## src/rtl/alu_sequencer.sv

```systemverilog
// alu_sequencer: sequences one 9-bit instruction at a time through an
// external ALU, with a 4x4 register file and host load/debug ports.
//
// Ports:
//   clk, reset        clock, synchronous active-high reset
//   instr_valid/instr instruction {op, rd, ra, rb}; instr_ready in IDLE
//   ld_en/ld_addr/ld_data  host register-file write (IDLE only)
//   dbg_addr/dbg_data combinational register-file read
//   alu_A/alu_B/alu_opcode registered operands to the external ALU
//   alu_result/alu_remainder/alu_zero/alu_overflow  ALU outputs
//   done/flag_zero/flag_ovf/div_err  completion pulse and status
module alu_sequencer (
  input  logic       clk,
  input  logic       reset,
  input  logic       instr_valid,
  input  logic [8:0] instr,
  output logic       instr_ready,
  input  logic       ld_en,
  input  logic [1:0] ld_addr,
  input  logic [3:0] ld_data,
  input  logic [1:0] dbg_addr,
  output logic [3:0] dbg_data,
  output logic [3:0] alu_A,
  output logic [3:0] alu_B,
  output logic [2:0] alu_opcode,
  input  logic [3:0] alu_result,
  input  logic [3:0] alu_remainder,
  input  logic       alu_zero,
  input  logic       alu_overflow,
  output logic       done,
  output logic       flag_zero,
  output logic       flag_ovf,
  output logic       div_err
);

  typedef enum logic [2:0] {
    IDLE,
    ISSUE,
    CAPTURE,
    WB,
    WB2
  } state_t;

  localparam logic [2:0] OP_DIV = 3'b111;

  state_t state_q;
  state_t state_d;

  logic [3:0] rf [4];

  logic [2:0] ir_op;
  logic [1:0] ir_rd;
  logic [1:0] ir_ra;
  logic [1:0] ir_rb;

  logic [3:0] cap_result;
  logic [3:0] cap_rem;
  logic       cap_zero;
  logic       cap_ovf;
  logic       div_zero_q;

  logic       accept;
  logic       is_div;
  logic       div_fault;
  logic [1:0] rd_next;

  assign is_div    = (ir_op == OP_DIV);
  // divide by zero is decided from the divisor seen in ISSUE
  assign div_fault = is_div && div_zero_q;
  assign rd_next   = ir_rd + 2'd1;
  assign accept    = instr_valid && instr_ready;
  assign dbg_data  = rf[dbg_addr];

  always_ff @(posedge clk) begin
    if (reset) state_q <= IDLE;
    else       state_q <= state_d;
  end

  always_comb begin
    state_d     = state_q;
    instr_ready = 1'b0;
    done        = 1'b0;
    unique case (state_q)
      IDLE: begin
        instr_ready = !reset;
        if (accept) state_d = ISSUE;
      end
      ISSUE:   state_d = CAPTURE;
      CAPTURE: state_d = WB;
      WB: begin
        // a good divide defers done to WB2
        if (is_div && !div_fault) begin
          state_d = WB2;
        end else begin
          done    = 1'b1;
          state_d = IDLE;
        end
      end
      WB2: begin
        done    = 1'b1;
        state_d = IDLE;
      end
      default: state_d = IDLE;
    endcase
  end

  always_ff @(posedge clk) begin
    if (reset) begin
      for (int i = 0; i < 4; i++) rf[i] <= 4'd0;
      ir_op      <= 3'd0;
      ir_rd      <= 2'd0;
      ir_ra      <= 2'd0;
      ir_rb      <= 2'd0;
      alu_A      <= 4'd0;
      alu_B      <= 4'd0;
      alu_opcode <= 3'd0;
      cap_result <= 4'd0;
      cap_rem    <= 4'd0;
      cap_zero   <= 1'b0;
      cap_ovf    <= 1'b0;
      div_zero_q <= 1'b0;
      flag_zero  <= 1'b0;
      flag_ovf   <= 1'b0;
      div_err    <= 1'b0;
    end else begin
      if (accept) begin
        ir_op   <= instr[8:6];
        ir_rd   <= instr[5:4];
        ir_ra   <= instr[3:2];
        ir_rb   <= instr[1:0];
        div_err <= 1'b0;
      end
      unique case (state_q)
        IDLE: begin
          // a load in the accept cycle lands before ISSUE reads it
          if (ld_en) rf[ld_addr] <= ld_data;
        end
        ISSUE: begin
          alu_A      <= rf[ir_ra];
          alu_B      <= rf[ir_rb];
          alu_opcode <= ir_op;
          div_zero_q <= (rf[ir_rb] == 4'd0);
        end
        CAPTURE: begin
          cap_result <= alu_result;
          cap_rem    <= alu_remainder;
          cap_zero   <= alu_zero;
          cap_ovf    <= alu_overflow;
        end
        WB: begin
          if (div_fault) begin
            div_err <= 1'b1;
          end else begin
            rf[ir_rd] <= cap_result;
            flag_zero <= cap_zero;
            flag_ovf  <= cap_ovf;
          end
        end
        WB2: rf[rd_next] <= cap_rem;
        default: ;
      endcase
    end
  end

endmodule

```

## config.mk

```make
export PLATFORM = ihp-sg13g2
export DESIGN_NAME = alu_sequencer
export DESIGN_NICKNAME = d
export VERILOG_FILES = /design/src/rtl/alu_sequencer.sv
export SDC_FILE = /design/constraint.sdc
export NUM_CORES = 1
export LEC_CHECK = 0
export BUFFER_PORTS_ARGS = -buffer_cell sg13g2_buf_2
export CAP_MARGIN = 20
export CORE_UTILIZATION = 30
export CTS_BUF_LIST = sg13g2_buf_2
export DETAILED_ROUTE_END_ITERATION = 8
export GPL_TIMING_DRIVEN = 0
export PLACE_DENSITY_LB_ADDON = 0.2
export SYNTH_ARGS = -nofsm -noshare
export SYNTH_HDL_FRONTEND = slang
export SYNTH_SLANG_ARGS = --single-unit
```

## constraint.sdc

```tcl
create_clock -name clk -period 1.4 [get_ports clk]
set_input_delay 0.21 -clock clk [delete_from_list [all_inputs] [get_ports clk]]
set_output_delay 0.21 -clock clk [all_outputs]
set_load 0.1 [all_outputs]
```

==> results.cfg, run 1 <==
[run_status]
status = finished clean

[detailed_routing]
first_pass_iters = 4
dr.first_iter.drc_count = 120
vias = 2226
wl_per_cell_um = 24.6
post_drt_via_cell_ratio = 5.52
drtAntennaViolNets = 0
drc = 0
routed_wirelength_um = 9930

[logic_synthesis]
yosysSeqAreaShare_pct = 53.4
ys_ff_latch = 55
synth_ff_type = dfrbpq_1
syn_avg_cell_area_um2 = 18.5
synthCells = 273
netlist_area_um2 = 5040
yosysUniqueCellTypes = 27
synth-warning-count = 1

[global_route]
grt_pass1_wl_um = 15600
track_usage_pct = 5.28
grt_pass1_vias = 2393
antenna_found_initial = 0
grt_max_degree = 9
overflow = 0

[critical_path]
rrSetupSlack_ns = 0.12
endpoint = instr_ready
path_buf_inv = 2
critPathLaunch = state_q[0]$_SDFFE_PP0P_
crit_family = buffers and inverters
startpoint_type = flip-flop
cp.depth = 3
crit-reg2reg-launch = div_zero_q$_SDFFE_PP0P_
cpPeakStageDelay_ns = 0.24
worstPathCellList = nor4_2, buf_2, buf_2
ff2ff_path_depth = 7
worstSetupPathType = reg -> out
cp_slowest_cell = dfrbpq_2
reg2reg_to = rf[3][0]$_DFFE_PP_
crit_path_end_kind = primary output
crit_required_ns = 1.19
path_common_cell = buf_2
arrival_ns = 1.08
critical_path.max_fanout = 6

[die]
die_x_um = 165
initial_utilization_pct = 31.3
tap_cells = 0
die_h_um = 165
coreArea_um2 = 16100
io_pins = 51
die-area_um2 = 27100
num_rows = 33

[finish]
utilization_pct = 38.2
layout.nets = 435
multiInputGateArea_um2 = 2200
seq_area_um2 = 2700
syn_to_final_growth_pct = 21.9
drive_above_1_share_pct = 17.6
final_cells = 403
n_fill_cell = 1051
antenna_cells = 0

[clock_network]
clock_sinks = 55
cts_tree = built
cts.htree.levels = 3
clock_path_buffers = 2
clk_latency_ns = 0.27
cts_hold_buf = 0
path_clk_slew_ns = 0.08
cts_buffers = 9
clockRootBuffer = buf_2

[sta]
drv_fanout = 0
drv_slew = 0
clock-skew-final_ns = 0.00946
fin_tns_setup_ns = 0
fin_crit_sh_pct = 92.2
relSlewSlack_pct = 90.6
worst_pin_slew_ns = 0.236
hold-worst-slack_ns = 0.0960
fmax_mhz = 775
period_minus_slack_ns = 1.29
setup_violations = 0
hold_viol = 0

[pwr]
vdd_drop_max_v = 0.00349
cellLeakagePower_uw = 0.637
total_power_uw = 2940
powerDensity_nw_per_um2 = 477

[run]
cap_violations = 0

[place]
place_congestion = 0.517
dp.final_hpwl_um = 7980
port_buffers = 48
place_inst = 386

[min_path]
min_path_cells = 3
hold_class = in -> reg
-- worst min path at each step --
stage                                  startpoint                       to  slack (ns)
after floorplan           div_zero_q$_SDFFE_PP0P_  state_q[2]$_SDFFE_PP0P_        0.26
after global placement      cap_zero$_SDFFE_PP0P_   flag_zero$_SDFFE_PP0P_        0.29
after detailed placement     cap_ovf$_SDFFE_PP0P_    flag_ovf$_SDFFE_PP0P_        0.29
after CTS                                instr[2]    ir_ra[0]$_SDFFE_PP0P_        0.08
after global routing                     instr[2]    ir_ra[0]$_SDFFE_PP0P_        0.05
final                                    instr[2]    ir_ra[0]$_SDFFE_PP0P_         0.1
-- cell usage in the layout (no fill, tap or decap), types with 2 or more instances in the layout --
| cell type | synthesis | routed |
|---|---|---|
| nand2_1 | 71 | 71 |
| buf_2 | 1 | 60 |
| tiehi | 1 | 55 |
| dfrbpq_1 | 55 | 52 |
| a21oi_1 | 35 | 35 |
| buf_1 | 13 | 27 |
| mux2_1 | 16 | 16 |
| nor2b_1 | 15 | 14 |
| mux4_1 | 12 | 12 |
| o21ai_1 | 10 | 10 |
| inv_1 | 6 | 7 |
| nor2_1 | 7 | 6 |
| and2_1 | 6 | 6 |
| a22oi_1 | 5 | 5 |
| nand3_1 | 3 | 3 |
| nand4_1 | 3 | 3 |
| dfrbpq_2 | 0 | 3 |
| and3_1 | 2 | 2 |
| nand2b_1 | 2 | 2 |
| nor3_1 | 2 | 2 |
| buf_4 | 1 | 2 |
-- stage by stage --
| step | area [µm²] | setup WS (ns) |
|---|---|---|
| 2_1_floorplan | 5470 | -0.469 |
| 3_3_place_gp | 5900 | -0.0994 |
| 3_5_place_dp | 5980 | -0.102 |
| 4_1_cts | 6090 | 0.00544 |
| 5_1_grt | 6150 | -0.0243 |
| 6_report | 6150 | 0.109 |
-- repair_timing --
action,in CTS,in global routing
pin swaps,3,3
setup buffers,3,4
gates resized for setup,0,6
setup endpoints to repair,16,28
-- power breakdown --
group          internal, µW  total, µW  switching, µW
clock network           131        454            323
logic                   130        291            161
registers              2160       2190           28.0
-- worst register-to-register path, stage delays in order (launching register included) --
cell and delay [ns]:
dfrbpq_1 0.26, nand4_1 0.15, buf_4 0.12, and3_1 0.13, nor3_1 0.13, or4_1 0.11
buf_2 0.11, mux2_1 0.17
-- area by class of cell --
| type | count | share of cell area, % |
|---|---|---|
| clock inverter | 1 | 0.0885 |
| clock buffer | 9 | 1.33 |
| timing repair buffer | 66 | 9.50 |
| tie | 55 | 6.49 |
| sequential | 55 | 43.9 |
| inverter | 6 | 0.531 |
| multi-input combinational | 196 | 35.8 |
| buffer | 15 | 2.42 |
-- synth_stat cells, types with 5 or more instances --
cell      count  area, µm²
nor2b_1      15        136
a21oi_1      35        318
buf_1        13       94.3
mux4_1       12        457
nand2_1      71        515
inv_1         6       32.7
mux2_1       16        290
a22oi_1       5       54.2
o21ai_1      10       90.7
and2_1        6       54.4
dfrbpq_1     55       2690
nor2_1        7       50.8
-- logic make-up after synthesis --
| family | Yosys count | synth area share [%] |
|---|---|---|
| buffers and inverters | 21 | 2.99 |
| and+or+nand+nor | 116 | 18.9 |
| other | 1 | 0.144 |
| AOI/OAI and AO/OA | 52 | 9.71 |
| muxes | 28 | 14.8 |
| DFF | 55 | 53.4 |
-- sequential cells by signal, indices dropped and copies added (netlist names), named ones only --
signal / cells
ir_op: 3
cap_ovf: 1
alu_B: 4
alu_A: 4
ir_rb: 2
cap_zero: 1
div_err: 1
div_zero_q: 1
rf: 16
cap_rem: 4
state_q: 3
cap_result: 4
flag_ovf: 1
ir_rd: 2
alu_opcode: 3
flag_zero: 1
ir_ra: 2
-- per-layer routing --
| layer | vias to the layer above | wire [µm] | global-route usage [%] |
|---|---|---|---|
| Metal5 | - | 0 | 0 |
| Metal2 | 981 | 5070 | 12.5 |
| Metal1 | 1207 | - | - |
| Metal4 | 0 | 148 | 0.0507 |
| Metal3 | 38 | 4710 | 8.92 |
Power figures use the tool's default switching activity.
==> inputs of run 2 (changes only) <==
ABC_AREA = 1   (was unset)
==> results.cfg, run 2 <==
[run_status]
status = finished clean

[sta]
hold-worst-slack_ns = 0.0917
hold_viol = 0
fin_tns_setup_ns = 0
drv_fanout = 0
relSlewSlack_pct = 88.4
fmax_mhz = 761
period_minus_slack_ns = 1.31
fin_crit_sh_pct = 93.9
worst_pin_slew_ns = 0.290
setup_violations = 0
clock-skew-final_ns = 0.0136
rsz0062_at_grt = false
drv_slew = 0

[die]
die-area_um2 = 28000
die_x_um = 167
tap_cells = 0
die_h_um = 167
num_rows = 34
io_pins = 51
coreArea_um2 = 16900
initial_utilization_pct = 31.0

[logic_synthesis]
netlist_top_cells_count = 63 x nand2_1, 55 x dfrbpq_1, 52 x a21oi_1, 52 x inv_1, 39 x o21ai_1
synthCells = 363
ys_ff_latch = 55
synth_ff_type = dfrbpq_1
yosysMostFrequentCell = nand2_1
yosysUniqueCellTypes = 24
yosys.area.top_type = dfrbpq_1
synth-warning-count = 1
syn_avg_cell_area_um2 = 14.4
netlist_area_um2 = 5240
yosys.area.top_type_share_pct = 51.4
synth_area_leaders = dfrbpq_1 51%, a21oi_1 9.0%, nand2_1 8.7%
yosysSeqAreaShare_pct = 51.4

[detailed_routing]
routed_wirelength_um = 11100
dr.first_iter.drc_count = 113
drtAntennaViolNets = 0
wl_metal2_um = 5840
wl_metal3_um = 5110
vias = 2611
drc = 0
wl_metal4_um = 121
wl_per_cell_um = 22.4
highest_layer = Metal4
first_pass_iters = 4
post_drt_via_cell_ratio = 5.27

[clock_network]
path_clk_slew_ns = 0.08
clockRootBuffer = buf_2
cts.htree.levels = 3
clock_path_buffers = 2
cts_tree = built
clk_latency_ns = 0.28
clock_sinks = 55
cts_buffers = 9

[global_route]
grt_max_degree = 10
grt_pass1_wl_um = 17300
overflow = 0
antenna_found_initial = 0
grt_pass1_vias = 2725
track_usage_pct = 5.46

[critical_path]
worstSetupPathType = in -> out
crit_path_end_kind = primary output
arrival_ns = 1.10
crit_required_ns = 1.19
reg2reg_to = rf[0][1]$_SDFFCE_PN0P_
critPathLaunch = dbg_addr[0]
crit-reg2reg-launch = state_q[0]$_SDFFE_PP0P_
startpoint_type = primary input
ff2ff_path_depth = 11
rrSetupSlack_ns = 0.17
critical_path.max_fanout = 8

[finish]
top_register = rf
largest_reg_flops = 16
seq_area_um2 = 2700
n_fill_cell = 1152
mostFrequentLayoutCell = nand2_1
utilization_pct = 37.4
multiInputGateArea_um2 = 2120
syn_to_final_growth_pct = 20.7
final_cell_mix = 63 x nand2_1, 61 x buf_2, 55 x tiehi, 54 x dfrbpq_1, 53 x inv_1
drive_above_1_share_pct = 17.8
layout.nets = 527
antenna_cells = 0

[min_path]
hold_class = in -> reg
worstHoldStart = instr[4]
whs_endpoint = ir_rd[0]$_SDFFE_PP0P_
min_path_cells = 3

[pwr]
combPwrFrac_pct = 13.9
clock_power_share_pct = 15.0
internal_power_uw = 2470
vdd_drop_max_v = 0.00399
switching_share_pct = 22.1
powerDensity_nw_per_um2 = 501
pwr-share-seq_pct = 71.0
p_switching_uw = 701
cellLeakagePower_uw = 0.671

[run]
cap_violations = 0

[place]
place_congestion = 0.493
dp.final_hpwl_um = 8980
port_buffers = 49
-- run 2: cell count changes after synthesis, moves of 14 or more --
cell     previous run  this run
a21oi_1            35        52
inv_1               6        52
mux2_1             16         1
nand2_2             0        14
nand3_1             3        27
o21ai_1            10        39
-- run 2: worst max-delay path by stage --
| stage | slack (ns) | depth (start not counted) | endpoint |
|---|---|---|---|
| after global placement | 0.05 | 11 | rf[0][2]$_SDFFCE_PN0P_ |
| after detailed placement | -0.13 | 9 | ir_op[2]$_SDFFE_PP0P_ |
| after CTS | 0.03 | 8 | ir_op[2]$_SDFFE_PP0P_ |
| after floorplan | 0.04 | 4 | dbg_data[0] |
| after global routing | 0.005 | 10 | rf[1][1]$_SDFFCE_PN0P_ |
| final | 0.09 | 6 | dbg_data[1] |
-- run 2: cell families after synthesis --
| family | synth area share (%) |
|---|---|
| compound gates | 19.1 |
| mux | 0.346 |
| other cells | 0.138 |
| flops | 51.4 |
| buf+inv | 8.03 |
| simple gates | 21.0 |
-- run 2: layer usage --
layer	vias up	track usage (%)
Metal1	1446	-
Metal2	1136	12.9
Metal3	29	9.29
Metal4	0	0
Metal5	-	0
-- run 2: what timing repair did --
action | in CTS | in global routing
cloned | 0 | 0
pin swaps | 1 | 2
hold buffers | 0 | 0
endpoints found under the setup margin | 8 | 23
setup buffers | 2 | 1
gates resized for setup | 1 | 6
-- run 2: layout make-up --
class                   instances  share of cell area, %
flip-flops and latches         55                   42.6
multi-input cells             238                   33.6
repair buffers                 68                   9.47
tie cells                      55                   6.31
inverters                      54                   4.76
plain buffers                  15                   1.89
clock buffers                   9                   1.29
clock inverters                 1                 0.0861
-- run 2: power groups by stage --
stage,Clock (µW),Combinational (µW),Sequential (µW)
floorplan,0,217,2390
global placement,0,419,2300
detailed placement,0,436,2310
CTS,501,440,2250
global route,556,485,2250
finish,477,441,2250
-- run 2: per-stage QoR --
| stage | instances | total power, µW | setup slack, ns | cell area, µm² |
|---|---|---|---|---|
| 2_1_floorplan | 417 | 2600 | 0.0381 | 5630 |
| 3_3_place_gp | 466 | 2720 | 0.0476 | 6080 |
| 3_5_place_dp | 481 | 2740 | -0.125 | 6190 |
| 4_1_cts | 493 | 3190 | 0.0273 | 6290 |
| 5_1_grt | 495 | 3300 | 0.00540 | 6330 |
| 6_report | 495 | 3170 | 0.0859 | 6330 |
-- run 2: worst max-delay path, cell delays in order --
cell and delay [ns]:
buf_1 0.07, buf_1 0.14, inv_1 0.17, nand2_1 0.09, a22oi_1 0.15, buf_2 0.26
==> inputs of run 3 (changes only) <==
--- a/constraint.sdc
+++ b/constraint.sdc
@@ -3,2 +3,2 @@
 set_output_delay 0.21 -clock clk [all_outputs]
-set_load 0.1 [all_outputs]
+set_load 0.05 [all_outputs]
==> results.cfg, run 3 (same netlist as run 2, synthesis figures left out) <==
[run_status]
status = finished clean

[detailed_routing]
drtAntennaViolNets = 0
vias = 2622
first_pass_iters = 4
wl_metal2_um = 5720
wl_per_cell_um = 22.2
wl_metal3_um = 5130
post_drt_via_cell_ratio = 5.29
drc = 0
wl_metal4_um = 186
routed_wirelength_um = 11000
dr.first_iter.drc_count = 111

[run]
cap_violations = 0

[clock_network]
cts_buffers = 9
path_clk_slew_ns = 0.08
cts.htree.levels = 3
clockRootBuffer = buf_2
clock_sinks = 55
clock_path_buffers = 2
cts_tree = built
clk_latency_ns = 0.28
cts_hold_buf = 0

[critical_path]
rrSetupSlack_ns = 0.15
cp_slowest_cell = dfrbpq_1
crit-reg2reg-launch = state_q[0]$_SDFFE_PP0P_
crit_required_ns = 1.19
crit_path_end_kind = primary output
worstSetupPathType = reg -> out
worstPathCellList = nand2_1, nor2b_1, nand2b_1, a21o_1, buf_2
arrival_ns = 1.05
critical_path.max_fanout = 3
startpoint_type = flip-flop
cpPeakStageDelay_ns = 0.22
critPathLaunch = ir_op[1]$_SDFFE_PP0P_
ff2ff_path_depth = 8
reg2reg_to = ir_op[2]$_SDFFE_PP0P_

[pwr]
pwr-share-seq_pct = 72.7
cellLeakagePower_uw = 0.672
switching_share_pct = 20.4
p_switching_uw = 632
clock_power_share_pct = 15.3
internal_power_uw = 2470
vdd_drop_max_v = 0.00399
total_power_uw = 3100
combPwrFrac_pct = 12.0
powerDensity_nw_per_um2 = 491

[finish]
drive_above_1_share_pct = 17.7
layout.nets = 528
largest_reg_flops = 16
syn_to_final_growth_pct = 20.6
final_cell_mix = 63 x nand2_1, 63 x buf_2, 55 x tiehi, 54 x dfrbpq_1, 53 x inv_1
antenna_cells = 0
n_fill_cell = 1153
top_register = rf
final_cells = 496

[min_path]
whs_endpoint = ir_rd[0]$_SDFFE_PP0P_
min_path_cells = 3
worstHoldStart = instr[4]
hold_class = in -> reg

[sta]
relSlewSlack_pct = 88.4
worst_pin_slew_ns = 0.291
fmax_mhz = 797
fin_tns_setup_ns = 0
postLayoutSetupSlackWorst_ns = 0.145
rsz0062_at_grt = false
period_minus_slack_ns = 1.26
fin_crit_sh_pct = 89.7
drv_fanout = 0
hold-worst-slack_ns = 0.0892
setup_violations = 0
drv_slew = 0
hold_viol = 0
clock-skew-final_ns = 0.0130

[global_route]
grt_pass1_vias = 2725
antenna_found_initial = 0
overflow = 0
track_usage_pct = 5.46
grt_max_degree = 10
grt_pass1_wl_um = 17300

[die]
die_h_um = 167
coreArea_um2 = 16900
die-area_um2 = 28000
num_rows = 34
io_pins = 51
initial_utilization_pct = 31.0
die_x_um = 167
tap_cells = 0

[place]
dp.final_hpwl_um = 8980
place_congestion = 0.493
port_buffers = 49
detailedPlace.worstSlack_ns = -0.125
place_inst = 481
## run 3: cell count changes in the layout (fill, tap and decap cells not counted), sizes merged
cell | before | now
buf | 92 | 93
## run 3: cell type report
cell class	count	area, µm²	area share (%)
Timing Repair Buffer	69	595	9.41
Buffer	15	120	1.89
Tie cell	55	399	6.31
Multi-Input combinational cell	238	2120	33.6
Sequential cell	55	2700	42.7
Clock buffer	9	81.6	1.29
Clock inverter	1	5.44	0.0861
Inverter	54	301	4.76
## run 3: critical path: cells and delay by family (launching register included)
family                 cells  cell delay (ns)
AND/OR/NAND/NOR            3             0.30
flip-flops                 1             0.22
buffers and inverters      1             0.14
AO/OA/AOI/OAI              1             0.12
## run 3: through the flow
stage | instance area [µm²] | util (%)
finish | 6320 | 37.4
global route | 6320 | 37.4
CTS | 6290 | 37.2
detailed placement | 6190 | 36.6
global placement | 6080 | 36.0
floorplan | 5630 | -
## run 3: power by group through the flow
stage                     Combinational [µW]  Clock, µW  Sequential [µW]
after floorplan                          197          0             2340
after global placement                   350          0             2300
after detailed placement                 367          0             2310
after CTS                                371        501             2250
after global routing                     416        556             2250
final                                    372        476             2250
## run 3: worst max path at each step
stage                                         to  slack [ns]
after global routing                        done       0.006
final                                       done        0.14
after floorplan                      dbg_data[0]        0.33
after detailed placement   ir_op[2]$_SDFFE_PP0P_       -0.13
after global placement    rf[0][2]$_SDFFCE_PN0P_        0.05
after CTS                  ir_op[2]$_SDFFE_PP0P_        0.03
## run 3: layer usage
metal / global-route usage, % / vias up / part of all wire, %
Metal1: - / 1448 / -
Metal2: 12.9 / 1126 / 52
Metal3: 9.29 / 48 / 46
Metal4: 0 / 0 / 1.7
Metal5: 0 / - / 0
## run 3: what timing repair did
item,in CTS,in global routing
pin swaps,1,1
setup buffers,2,2
gates resized for setup,1,4
endpoints found under the setup margin,8,21
